**src/rtl/seg_source_arbiter.sv**
```systemverilog
// Shares one 4-digit 7-segment display between a base value and three prioritised requesters.
// A granted value is held for HOLD_TICKS*TICK_DIV cycles; a higher or equal priority request preempts it.
module seg_source_arbiter #(
  parameter int TICK_DIV   = 100000,
  parameter int HOLD_TICKS = 500,
  parameter int W_DIV      = 17,
  parameter int W_HOLD     = 10
) (
  input  logic       CLK,
  input  logic       RST_N,
  input  logic [7:0] BASE_VAL,
  input  logic [2:0] REQ,
  input  logic [7:0] VAL0,
  input  logic [7:0] VAL1,
  input  logic [7:0] VAL2,
  output logic [7:0] BIN_OUT,
  output logic [1:0] SRC,
  output logic       BUSY,
  output logic [2:0] ACK
);

  localparam logic [0:0] ST_IDLE = 1'b0;
  localparam logic [0:0] ST_HOLD = 1'b1;

  logic [0:0]        state;
  logic [2:0]        pend;
  logic [7:0]        pval [3];
  logic [7:0]        val_in [3];
  logic [W_DIV-1:0]  div_cnt;
  logic [W_HOLD-1:0] hold_cnt;

  logic       any_pend;
  logic [1:0] low_idx;
  logic [1:0] cur_idx;
  logic       tick;
  logic       expire;
  logic       do_grant;
  logic       go_idle;
  logic [2:0] grant_vec;

  always_comb begin
    val_in[0] = VAL0;
    val_in[1] = VAL1;
    val_in[2] = VAL2;
  end

  always_comb begin
    any_pend = |pend;
    low_idx  = pend[0] ? 2'd0 : (pend[1] ? 2'd1 : 2'd2);
    // SRC is 1..3 while holding, so this is the index of the holding requester
    cur_idx  = SRC - 2'd1;
    tick     = (div_cnt == W_DIV'(TICK_DIV - 1));
    expire   = tick && (hold_cnt == W_HOLD'(HOLD_TICKS - 1));
    do_grant = 1'b0;
    go_idle  = 1'b0;
    if (state == ST_IDLE) begin
      do_grant = any_pend;
    end else begin
      do_grant = any_pend && ((low_idx <= cur_idx) || expire);
      go_idle  = expire && !any_pend;
    end
    grant_vec = do_grant ? (3'b001 << low_idx) : 3'b000;
  end

  assign BUSY = (state == ST_HOLD);

  always_ff @(posedge CLK or negedge RST_N) begin
    if (!RST_N) begin
      state    <= ST_IDLE;
      BIN_OUT  <= 8'd0;
      SRC      <= 2'd0;
      ACK      <= 3'b000;
      div_cnt  <= '0;
      hold_cnt <= '0;
    end else begin
      ACK <= grant_vec;
      if (do_grant) begin
        state    <= ST_HOLD;
        BIN_OUT  <= pval[low_idx];
        SRC      <= low_idx + 2'd1;
        div_cnt  <= '0;
        hold_cnt <= '0;
      end else if ((state == ST_IDLE) || go_idle) begin
        state    <= ST_IDLE;
        BIN_OUT  <= BASE_VAL;
        SRC      <= 2'd0;
        div_cnt  <= '0;
        hold_cnt <= '0;
      end else if (tick) begin
        div_cnt  <= '0;
        hold_cnt <= hold_cnt + W_HOLD'(1);
      end else begin
        div_cnt  <= div_cnt + W_DIV'(1);
      end
    end
  end

  // A strobe on the same edge as its own grant keeps the request pending with the new value
  always_ff @(posedge CLK or negedge RST_N) begin
    if (!RST_N) begin
      pend <= 3'b000;
      for (int i = 0; i < 3; i++) pval[i] <= 8'd0;
    end else begin
      for (int i = 0; i < 3; i++) begin
        if (REQ[i]) begin
          pend[i] <= 1'b1;
          pval[i] <= val_in[i];
        end else if (grant_vec[i]) begin
          pend[i] <= 1'b0;
        end
      end
    end
  end

endmodule

```
**config.mk**
```make
export PLATFORM = asap7
export DESIGN_NAME = seg_source_arbiter
export DESIGN_NICKNAME = d
export VERILOG_FILES = /design/src/rtl/seg_source_arbiter.sv
export SDC_FILE = /design/constraint.sdc
export NUM_CORES = 1
export LEC_CHECK = 0
export ABC_AREA = 0
export ABC_CLOCK_PERIOD_IN_PS = 490
export BUFFER_PORTS_ARGS = -buffer_cell BUFx2_ASAP7_75t_R
export CORE_MARGIN = 1
export CORE_UTILIZATION = 35
export CORNER = TC
export DETAILED_ROUTE_END_ITERATION = 10
export GPL_ROUTABILITY_DRIVEN = 0
export MAX_ROUTING_LAYER = M5
export SLEW_MARGIN = 30
export SYNTH_ARGS = -nofsm -noshare
export SYNTH_HDL_FRONTEND = slang
export SYNTH_SLANG_ARGS = --single-unit
```
**constraint.sdc**
```tcl
# times in ps, capacitances in fF
create_clock -name CLK -period 490 [get_ports CLK]
set_input_delay 49 -clock CLK [delete_from_list [all_inputs] [get_ports CLK]]
set_output_delay 49 -clock CLK [all_outputs]
set_load 2 [all_outputs]
```
* Word-level counts from Yosys, hierarchy flattened
Index checks and enable logic that the tools add are counted.
** Word-level totals
- Flip-flop bits (word level) :: 68
- Input bits :: 37
** Cells by class
- Shift-type cells :: 1
- Multiplexer cells :: 26
- Reductions and logical operators :: 12
- Equal/unequal tests :: 2
- Add/subtract/negate cells :: 4
- Bitwise gates (word level) :: 2
- Order comparisons :: 2
** Operators with widths (number)
- 2-to-1 mux 17 bit :: 3
- 2-to-1 mux 8 bit :: 4
- 2-to-1 mux 10 bit :: 3
- adder 17 x 1 -> 17 bit, second input constant :: 1
- == test 17 bit, second input constant :: 1
- binary-select mux 8 bit (select 2 bit) :: 1
- adder 10 x 1 -> 10 bit, second input constant :: 1
- == test 10 x 9 -> 1 bit, second input constant :: 1
- 2-to-1 mux 1 bit :: 10
- 2-to-1 mux 2 bit :: 4
- nonzero test 2 bit :: 4
- greater-or-equal comparator 3 bit, second input constant :: 1
- logical AND 1 bit :: 3
- 2-to-1 mux 3 bit :: 1
- inverter 2 -> 3 bit :: 1
- nonzero test 3 bit :: 1
- OR reduction 3 bit :: 1
- << shifter 1 x 2 -> 3 bit, first input constant :: 1
- adder 2 x 1 -> 2 bit, second input constant :: 1
- <= comparator 2 bit :: 1
- logical OR 1 bit :: 2
- subtractor 2 x 1 -> 2 bit, second input constant :: 1
- logical NOT 1 bit :: 1
- inverter 1 bit :: 1

* Logic depth before layout (Yosys ltp)
Gate-level depths: netlist of the first run.
- Word-level depth :: 9
- Depth in mapped cells :: 9

* Worst setup path after synthesis of the first run
OpenSTA, ideal clock, no wires.
- Path type :: register -> register
- From :: reg div_cnt[0]
- To :: reg BIN_OUT[1]
- Library setup time :: 18.9 ps
- Cell stages (with the launch flop) :: 9
- Slack :: 143.3 ps
- Arrival time :: 327.8 ps
- Required time :: 471.1 ps
- Buffers on the path :: 2
- Path through :: DFFASRHQNx1 > OR4x1 > OR4x1 > OR5x1 > OA211x2 > BUFx6f > BUFx12f > AOI21x1 > AO22x2
** Between the ends
- Cells in the longest elaborated chain, start to end :: 6
- Elaborated cells between the ends (all ways) :: 10
** Ends and longest elaborated chain
- start: declaration :: line 29 : logic [W_DIV-1:0] div_cnt;
- start signal: assignment :: line 93 : div_cnt <= div_cnt + W_DIV'(1);
- == test 17 bit * :: line 52 : tick = (div_cnt == W_DIV'(TICK_DIV - 1));
- logical AND 1 bit * :: line 53 : expire = tick && (hold_cnt == W_HOLD'(HOLD_TICKS - 1));
- logical OR 1 bit / logical AND 1 bit (equally long branches) :: line 59, 60
- logical AND 1 bit / 2-to-1 mux 1 bit (equally long branches) :: line 59, 56
- 2-to-1 mux 1 bit / logical OR 1 bit (equally long branches) :: line 56, 83
- 2-to-1 mux 8 bit / nonzero test 2 bit (equally long branches)
- end signal: assignment :: line 79 : BIN_OUT <= pval[low_idx];
- end: declaration :: line 16 : output logic [7:0] BIN_OUT,
Every way passes the cells marked *; elsewhere a longest branch is shown, timed or not.
A chain may end at the register's enable or synchronous reset.

* Worst setup path in the final report of the first run
- From :: reg div_cnt[0]
- To :: reg hold_cnt[3]
** Between the ends
- Cells in the longest elaborated chain, start to end :: 7
- Elaborated cells between the ends (all ways) :: 11
** Ends and longest elaborated chain
- == test 17 bit * :: line 52
- logical AND 1 bit :: line 53
- logical AND 1 bit :: line 60 : go_idle = expire && !any_pend;
- 2-to-1 mux 1 bit :: line 56 : if (state == ST_IDLE) begin
- logical OR 1 bit :: line 83 : end else if ((state == ST_IDLE) || go_idle) begin
- 2-to-1 mux 10 bit :: line 83
- 2-to-1 mux 10 bit :: line 77 : if (do_grant) begin
- end signal: assignment :: line 91 : hold_cnt <= hold_cnt + W_HOLD'(1);
- end: declaration :: line 30 : logic [W_HOLD-1:0] hold_cnt;
Marks and branches as above.

==> impl_metrics.json, run 1 <==
{
  "status": "complete, no violations",
  "post-route-min-period_ps": 411,
  "die_height_um": 13.9,
  "pwr-share-clk_pct": 34.1,
  "yosys_warnings": 1,
  "core.rowCount": 43,
  "syn_avg_cell_area_um2": 0.152,
  "synthDistinctLibCells": 25,
  "ys_ff_latch": 68,
  "worstPathCellList": "OR4x1 -> OR4x1 -> OR5x1 -> OA211x2 -> OA211x2",
  "r2r_slack_ps": 79,
  "ant_nets": 0,
  "drv_slew": 0,
  "yosysTopAreaCell": "DFFASRHQNx1",
  "holdPathEnd": "pval[16]",
  "hold_viol_final": 0,
  "finalSetupViolations": 0,
  "arrival_ps": 468,
  "overflow": 0,
  "drt-total-wl_um": 912,
  "critPathLaunchType": "register",
  "cpMaxStageDelayCell": "OA211x2",
  "finalSetupTns_ps": 0,
  "m3WireLength_um": 451,
  "ios": 51,
  "core-area_um2": 137,
  "switching_share_pct": 32.5,
  "post-route-period-util_pct": 83.9,
  "crit_buf_inv": 0,
  "hold_path_class": "input port to register",
  "rr_worst_depth": 5,
  "cts-root-buf": "BUFx4",
  "post_cts_resized": 0,
  "insertion_delay_ps": 63,
  "area_delta_synth_final_pct": 22.7,
  "syn_area_um2": 49.3,
  "end_kind": "register",
  "nFillCells": 703,
  "netlist_instances": 325,
  "drc": 0,
  "p_int_mw": 0.241,
  "grt_pass1_wl_mm": 1.49,
  "p_per_area_nw_per_um2": 5910,
  "max_stage_delay_ps": 95,
  "grt_pass1_vias": 3070,
  "netlist.area_leader.share_pct": 52.3,
  "dpl_cell_area_um2": 57.2,
  "finClkSkew_ps": 4.14,
  "finish.utilization_pct": 44.1,
  "p_comb_share_pct": 25.4,
  "max-slew-margin-rel_pct": 50.1,
  "cts_tree": "done",
  "cp.required_ps": 547,
  "crit_type": "register to register",
  "p_leak_nw": 38.6,
  "path_delay_family": "compound AO/OA/AOI/OAI gates",
  "avgViaCountPerCell": 6.06,
  "hp-start": "VAL0[0]",
  "r2r-start": "div_cnt[0]",
  "ys_seq_area_share_pct": 52.3,
  "crit_fanout": 41,
  "power_switching_mw": 0.116,
  "grtUsageTotal_pct": 7.88,
  "dpl.hpwl_um": 672,
  "io_buffer_count": 50,
  "nNetsFinal": 495,
  "clock_path_buffers": 2,
  "peakVddDrop_v": 0.00219,
  "antennaDiodeCount": 0,
  "routedWlPerCell_um": 1.66,
  "synthTopCellsByArea": "DFFASRHQNx1 52%, AO21x1 7.1%, NOR2x1 3.9%",
  "cts.sinks": 68,
  "holdWs_ps": 4.26,
  "start_util_pct": 35.9,
  "dr_wl_m4_um": 76,
  "drt_iter0_markers": 117,
  "rr_endpoint": "hold_cnt[3]",
  "drive_gt1_share_pct": 32.4,
  "fmax_ghz": 2.43,
  "seq_area_um2": 25.8,
  "cts_buffers": 9,
  "firstDrtPassIters": 3,
  "multi_input_area_um2": 20.4,
  "die_area_um2": 192,
  "clkSlewWorstSetupHoldPaths_ps": 22,
  "via_count": 3327,
  "fp.dieW_um": 13.9,
  "rsz0062_at_grt": "false",
  "finish.instance_area_um2": 60.5,
  "cts_htree_levels": 3,
  "worst_pin_slew_ps": 160,
  "grt_max_degree": 42,
  "pwr-share-seq_pct": 40.6,
  "hold-path-cell-count": 2,
  "maxCapViolations": 0,
  "wl_m2_um": 360
}
[cell families after synthesis]
kind of cell,share of synthesized area (%)
flops,52.3
xor+xnor,1.63
compound gates,18.4
other cells,0.0887
simple gates,21.4
buf+inv,6.21
[through the flow]
stage                     setup WS, ps  instances  power [mW]
after floorplan                    143        392       0.216
after global placement            88.4        510       0.236
after detailed placement          83.8        512       0.237
after CTS                         79.4        529       0.358
after global routing              64.9        549       0.372
final                             78.9        549       0.358
[area by class of cell]
class	instances	area share, %
flip-flops and latches	68	42.6
inverters	26	1.88
multi-input cells	209	33.7
repair buffers	76	9.71
clock buffers	14	2.72
tie cells	68	4.92
well taps	86	4.14
clock inverters	2	0.289
[worst max path at each step]
stage | cells past startpoint | slack, ps | endpoint | startpoint
final | 5 | 79 | hold_cnt[3] | div_cnt[0]
after floorplan | 8 | 143 | BIN_OUT[1] | div_cnt[0]
after CTS | 5 | 79 | hold_cnt[3] | div_cnt[0]
after detailed placement | 5 | 84 | hold_cnt[3] | div_cnt[0]
after global placement | 5 | 88 | hold_cnt[3] | div_cnt[0]
after global routing | 5 | 65 | hold_cnt[3] | div_cnt[0]
[per-layer routing]
metal  part of all wire, %  global-route usage [%]  vias up
M7                       0                       -        -
M6                       0                       -        0
M5                     2.5                    1.90        0
M4                     8.3                    2.71       36
M3                      49                    11.7      172
M2                      39                    13.4     1816
M1                       -                       -     1303
[flip-flops by register name, summed over array words and instances (netlist names)]
name	flops
pval	24
div_cnt	17
hold_cnt	10
BIN_OUT	8
ACK	3
pend	3
SRC	2
BUSY	1
[power by group through the flow]
stage | logic [mW] | registers (mW) | clock network, mW
6_report | 0.0907 | 0.145 | 0.122
5_1_grt | 0.0965 | 0.146 | 0.130
4_1_cts | 0.0889 | 0.145 | 0.124
3_5_place_dp | 0.0886 | 0.149 | 0
3_3_place_gp | 0.0870 | 0.149 | 0
2_1_floorplan | 0.0693 | 0.147 | 0
[placed cells by master, fill, tap and decap left out, drive strengths merged]
cell	n
AO21	40
NOR2	22
AND3	21
AO32	2
OR3	13
OR2	13
OR4	8
DFFASRHQN	68
OAI21	10
AND2	16
OR5	4
TIEHI	68
AOI21	9
INV	28
NAND2	21
BUF	90
OA211	15
OA21	2
XOR2	5
AO22	8
[timing repair]
action | 4_1_cts | 5_1_grt
endpoints found under the setup margin | 0 | 0
setup buffers | 0 | 0
endpoints found under the hold margin | 16 | 20
hold buffers | 1 | 20
[synth_stat cells, drive strengths merged]
library cell / number
OR5: 4
DFFASRHQN: 68
OR4: 8
OAI21: 10
AND3: 21
NAND2: 21
INV: 26
AO22: 8
OA21: 2
OA211: 15
AOI21: 9
AO21: 40
AO32: 2
TIEHI: 1
AND2: 16
XOR2: 5
BUF: 21
OR3: 13
OR2: 13
NOR2: 22
(Power assumes the default switching activity.)
==> inputs of run 2 (changes only) <==
Settings changed: ABC_CLOCK_PERIOD_IN_PS 490 to 340.
Clock period 490 ps to 340 ps, I/O delays scaled along.
==> impl_metrics.json, run 2 (synthesis results as in run 1) <==
{
  "fin_cells": 573,
  "cpMaxStageDelayCell": "DFFASRHQNx1",
  "core.rowCount": 43,
  "dr_wl_m4_um": 62,
  "grtUsageTotal_pct": 8.20,
  "path_delay_family": "simple AND/OR/NAND/NOR gates",
  "top_layer_used": "M5",
  "largest_register_ffs": 24,
  "routedWlPerCell_um": 1.64,
  "timing.final.ws_setup_ps": 6.26,
  "finClkSkew_ps": 3.15,
  "drive_gt1_share_pct": 35.7,
  "drv_slew": 0,
  "worst_pin_slew_ps": 143,
  "layout_common_cells": "79 x BUFx2, 68 x DFFASRHQNx1, 68 x TIEHIx1",
  "end_kind": "register",
  "place_ws_ps": 6.71,
  "overflow": 0,
  "finalSetupTns_ps": 0,
  "post-route-min-period_ps": 334,
  "cp.required_ps": 396,
  "place_inst": 529,
  "fmax_ghz": 3.00,
  "hold_viol_final": 0,
  "critPathLaunchType": "register",
  "clock_path_buffers": 2,
  "avgViaCountPerCell": 6.01,
  "fp.dieW_um": 13.9,
  "post-route-period-util_pct": 98.2,
  "antennaDiodeCount": 0,
  "drc": 0,
  "grt_pass1_vias": 3323,
  "cts_htree_levels": 3,
  "m3WireLength_um": 473,
  "nFillCells": 711,
  "maxCapViolations": 0,
  "reg_top3": "pval: 24 flops, div_cnt: 17 flops, hold_cnt: 10 flops",
  "finalSetupViolations": 0,
  "die_height_um": 13.9,
  "die_area_um2": 192,
  "arrival_ps": 390,
  "insertion_delay_ps": 62,
  "grt_pass1_wl_mm": 1.55,
  "ant_nets": 0,
  "top_register": "pval",
  "power_mw": 0.529,
  "postCtsSetupBuffers": 0,
  "wl_m2_um": 372,
  "p_leak_nw": 43.3,
  "rsz0062_at_grt": "true",
  "status": "complete, no violations",
  "start_util_pct": 35.9,
  "drt_iter0_markers": 130,
  "dpl.hpwl_um": 677,
  "peakVddDrop_v": 0.00257,
  "via_count": 3443,
  "worstPathCellList": "OR4x1 -> OR4x1 -> OR5x1 -> OA211x2 -> BUFx6f -> OA211x2",
  "nNetsFinal": 519,
  "drt-total-wl_um": 940,
  "max-slew-margin-rel_pct": 55.4,
  "firstDrtPassIters": 4,
  "max_stage_delay_ps": 67,
  "crit_buf_inv": 1,
  "clkSlewWorstSetupHoldPaths_ps": 21,
  "cts-root-buf": "BUFx4",
  "cts_buffers": 9,
  "area_delta_synth_final_pct": 27.3,
  "mostFrequentLayoutCell": "BUFx2",
  "io_buffer_count": 50,
  "ios": 51,
  "crit_fanout": 22,
  "core-area_um2": 137,
  "crit_type": "register to register",
  "hold_path_class": "input port to asynchronous set/reset pin",
  "grt_max_degree": 40,
  "cts.sinks": 68,
  "cts_tree": "done",
  "p_per_area_nw_per_um2": 8430
}
-- run 2: path summary, 6_finish.rpt --
kind / startpoint / end / slack, ps / cells after the start
worst max-delay path: div_cnt[0] / hold_cnt[4] / 6 / 6
worst min-delay path: RST_N / div_cnt[7] / 4 / 2
worst max register to register: div_cnt[0] / hold_cnt[4] / 6 / 6
worst min register to register: pval[0] / pval[0] / 70 / 2
max in group asynchronous: RST_N / pval[1] / 241 / 3
min in group CLK: BASE_VAL[4] / BIN_OUT[4] / 5 / 3
-- run 2: worst reg2reg max path: stages, from the launching register on --
cell and delay (ps):
DFFASRHQNx1 67, OR4x1 45, OR4x1 34, OR5x1 53, OA211x2 50, BUFx6f 30
OA211x2 49
-- run 2: per-layer routing --
metal / track usage (%) / vias up
M6: - / 0
M5: 2.50 / 0
M2: 13.4 / 1920
M4: 2.40 / 37
M1: - / 1351
M3: 12.6 / 135
M7: - / -
-- run 2: final cells by class --
type | count | area (µm²) | share of cell area [%]
Clock buffer | 16 | 1.94 | 3.09
Inverter | 26 | 1.14 | 1.81
Multi-Input combinational cell | 209 | 20.4 | 32.5
Sequential cell | 68 | 25.8 | 41.1
Tap cell | 86 | 2.51 | 4.00
Tie cell | 68 | 2.97 | 4.74
Timing Repair Buffer | 100 | 7.99 | 12.7
-- run 2: power by group --
part / total (mW) / switching (mW) / internal, mW
Sequential: 0.207 / 0.0107 / 0.196
Clock: 0.181 / 0.0794 / 0.102
Combinational: 0.141 / 0.0731 / 0.0677
Total: 0.529 / 0.163 / 0.366
-- run 2: stage by stage --
stage | util [%] | hold slack [ps] | cell area (µm²)
6_report | 45.7 | 3.84 | 62.7
3_3_place_gp | 42.6 | 57.6 | 58.6
5_1_grt | 45.7 | 0.0438 | 62.7
4_1_cts | 45.4 | 1.41 | 62.3
2_1_floorplan | - | 12.8 | 52.2
3_5_place_dp | 42.6 | 57.8 | 58.6
-- run 2: timing repair --
item | CTS | global route
setup endpoints to repair | 0 | 11
endpoints found under the hold margin | 53 | 2
resized for setup | 0 | 3
hold buffers | 25 | 2
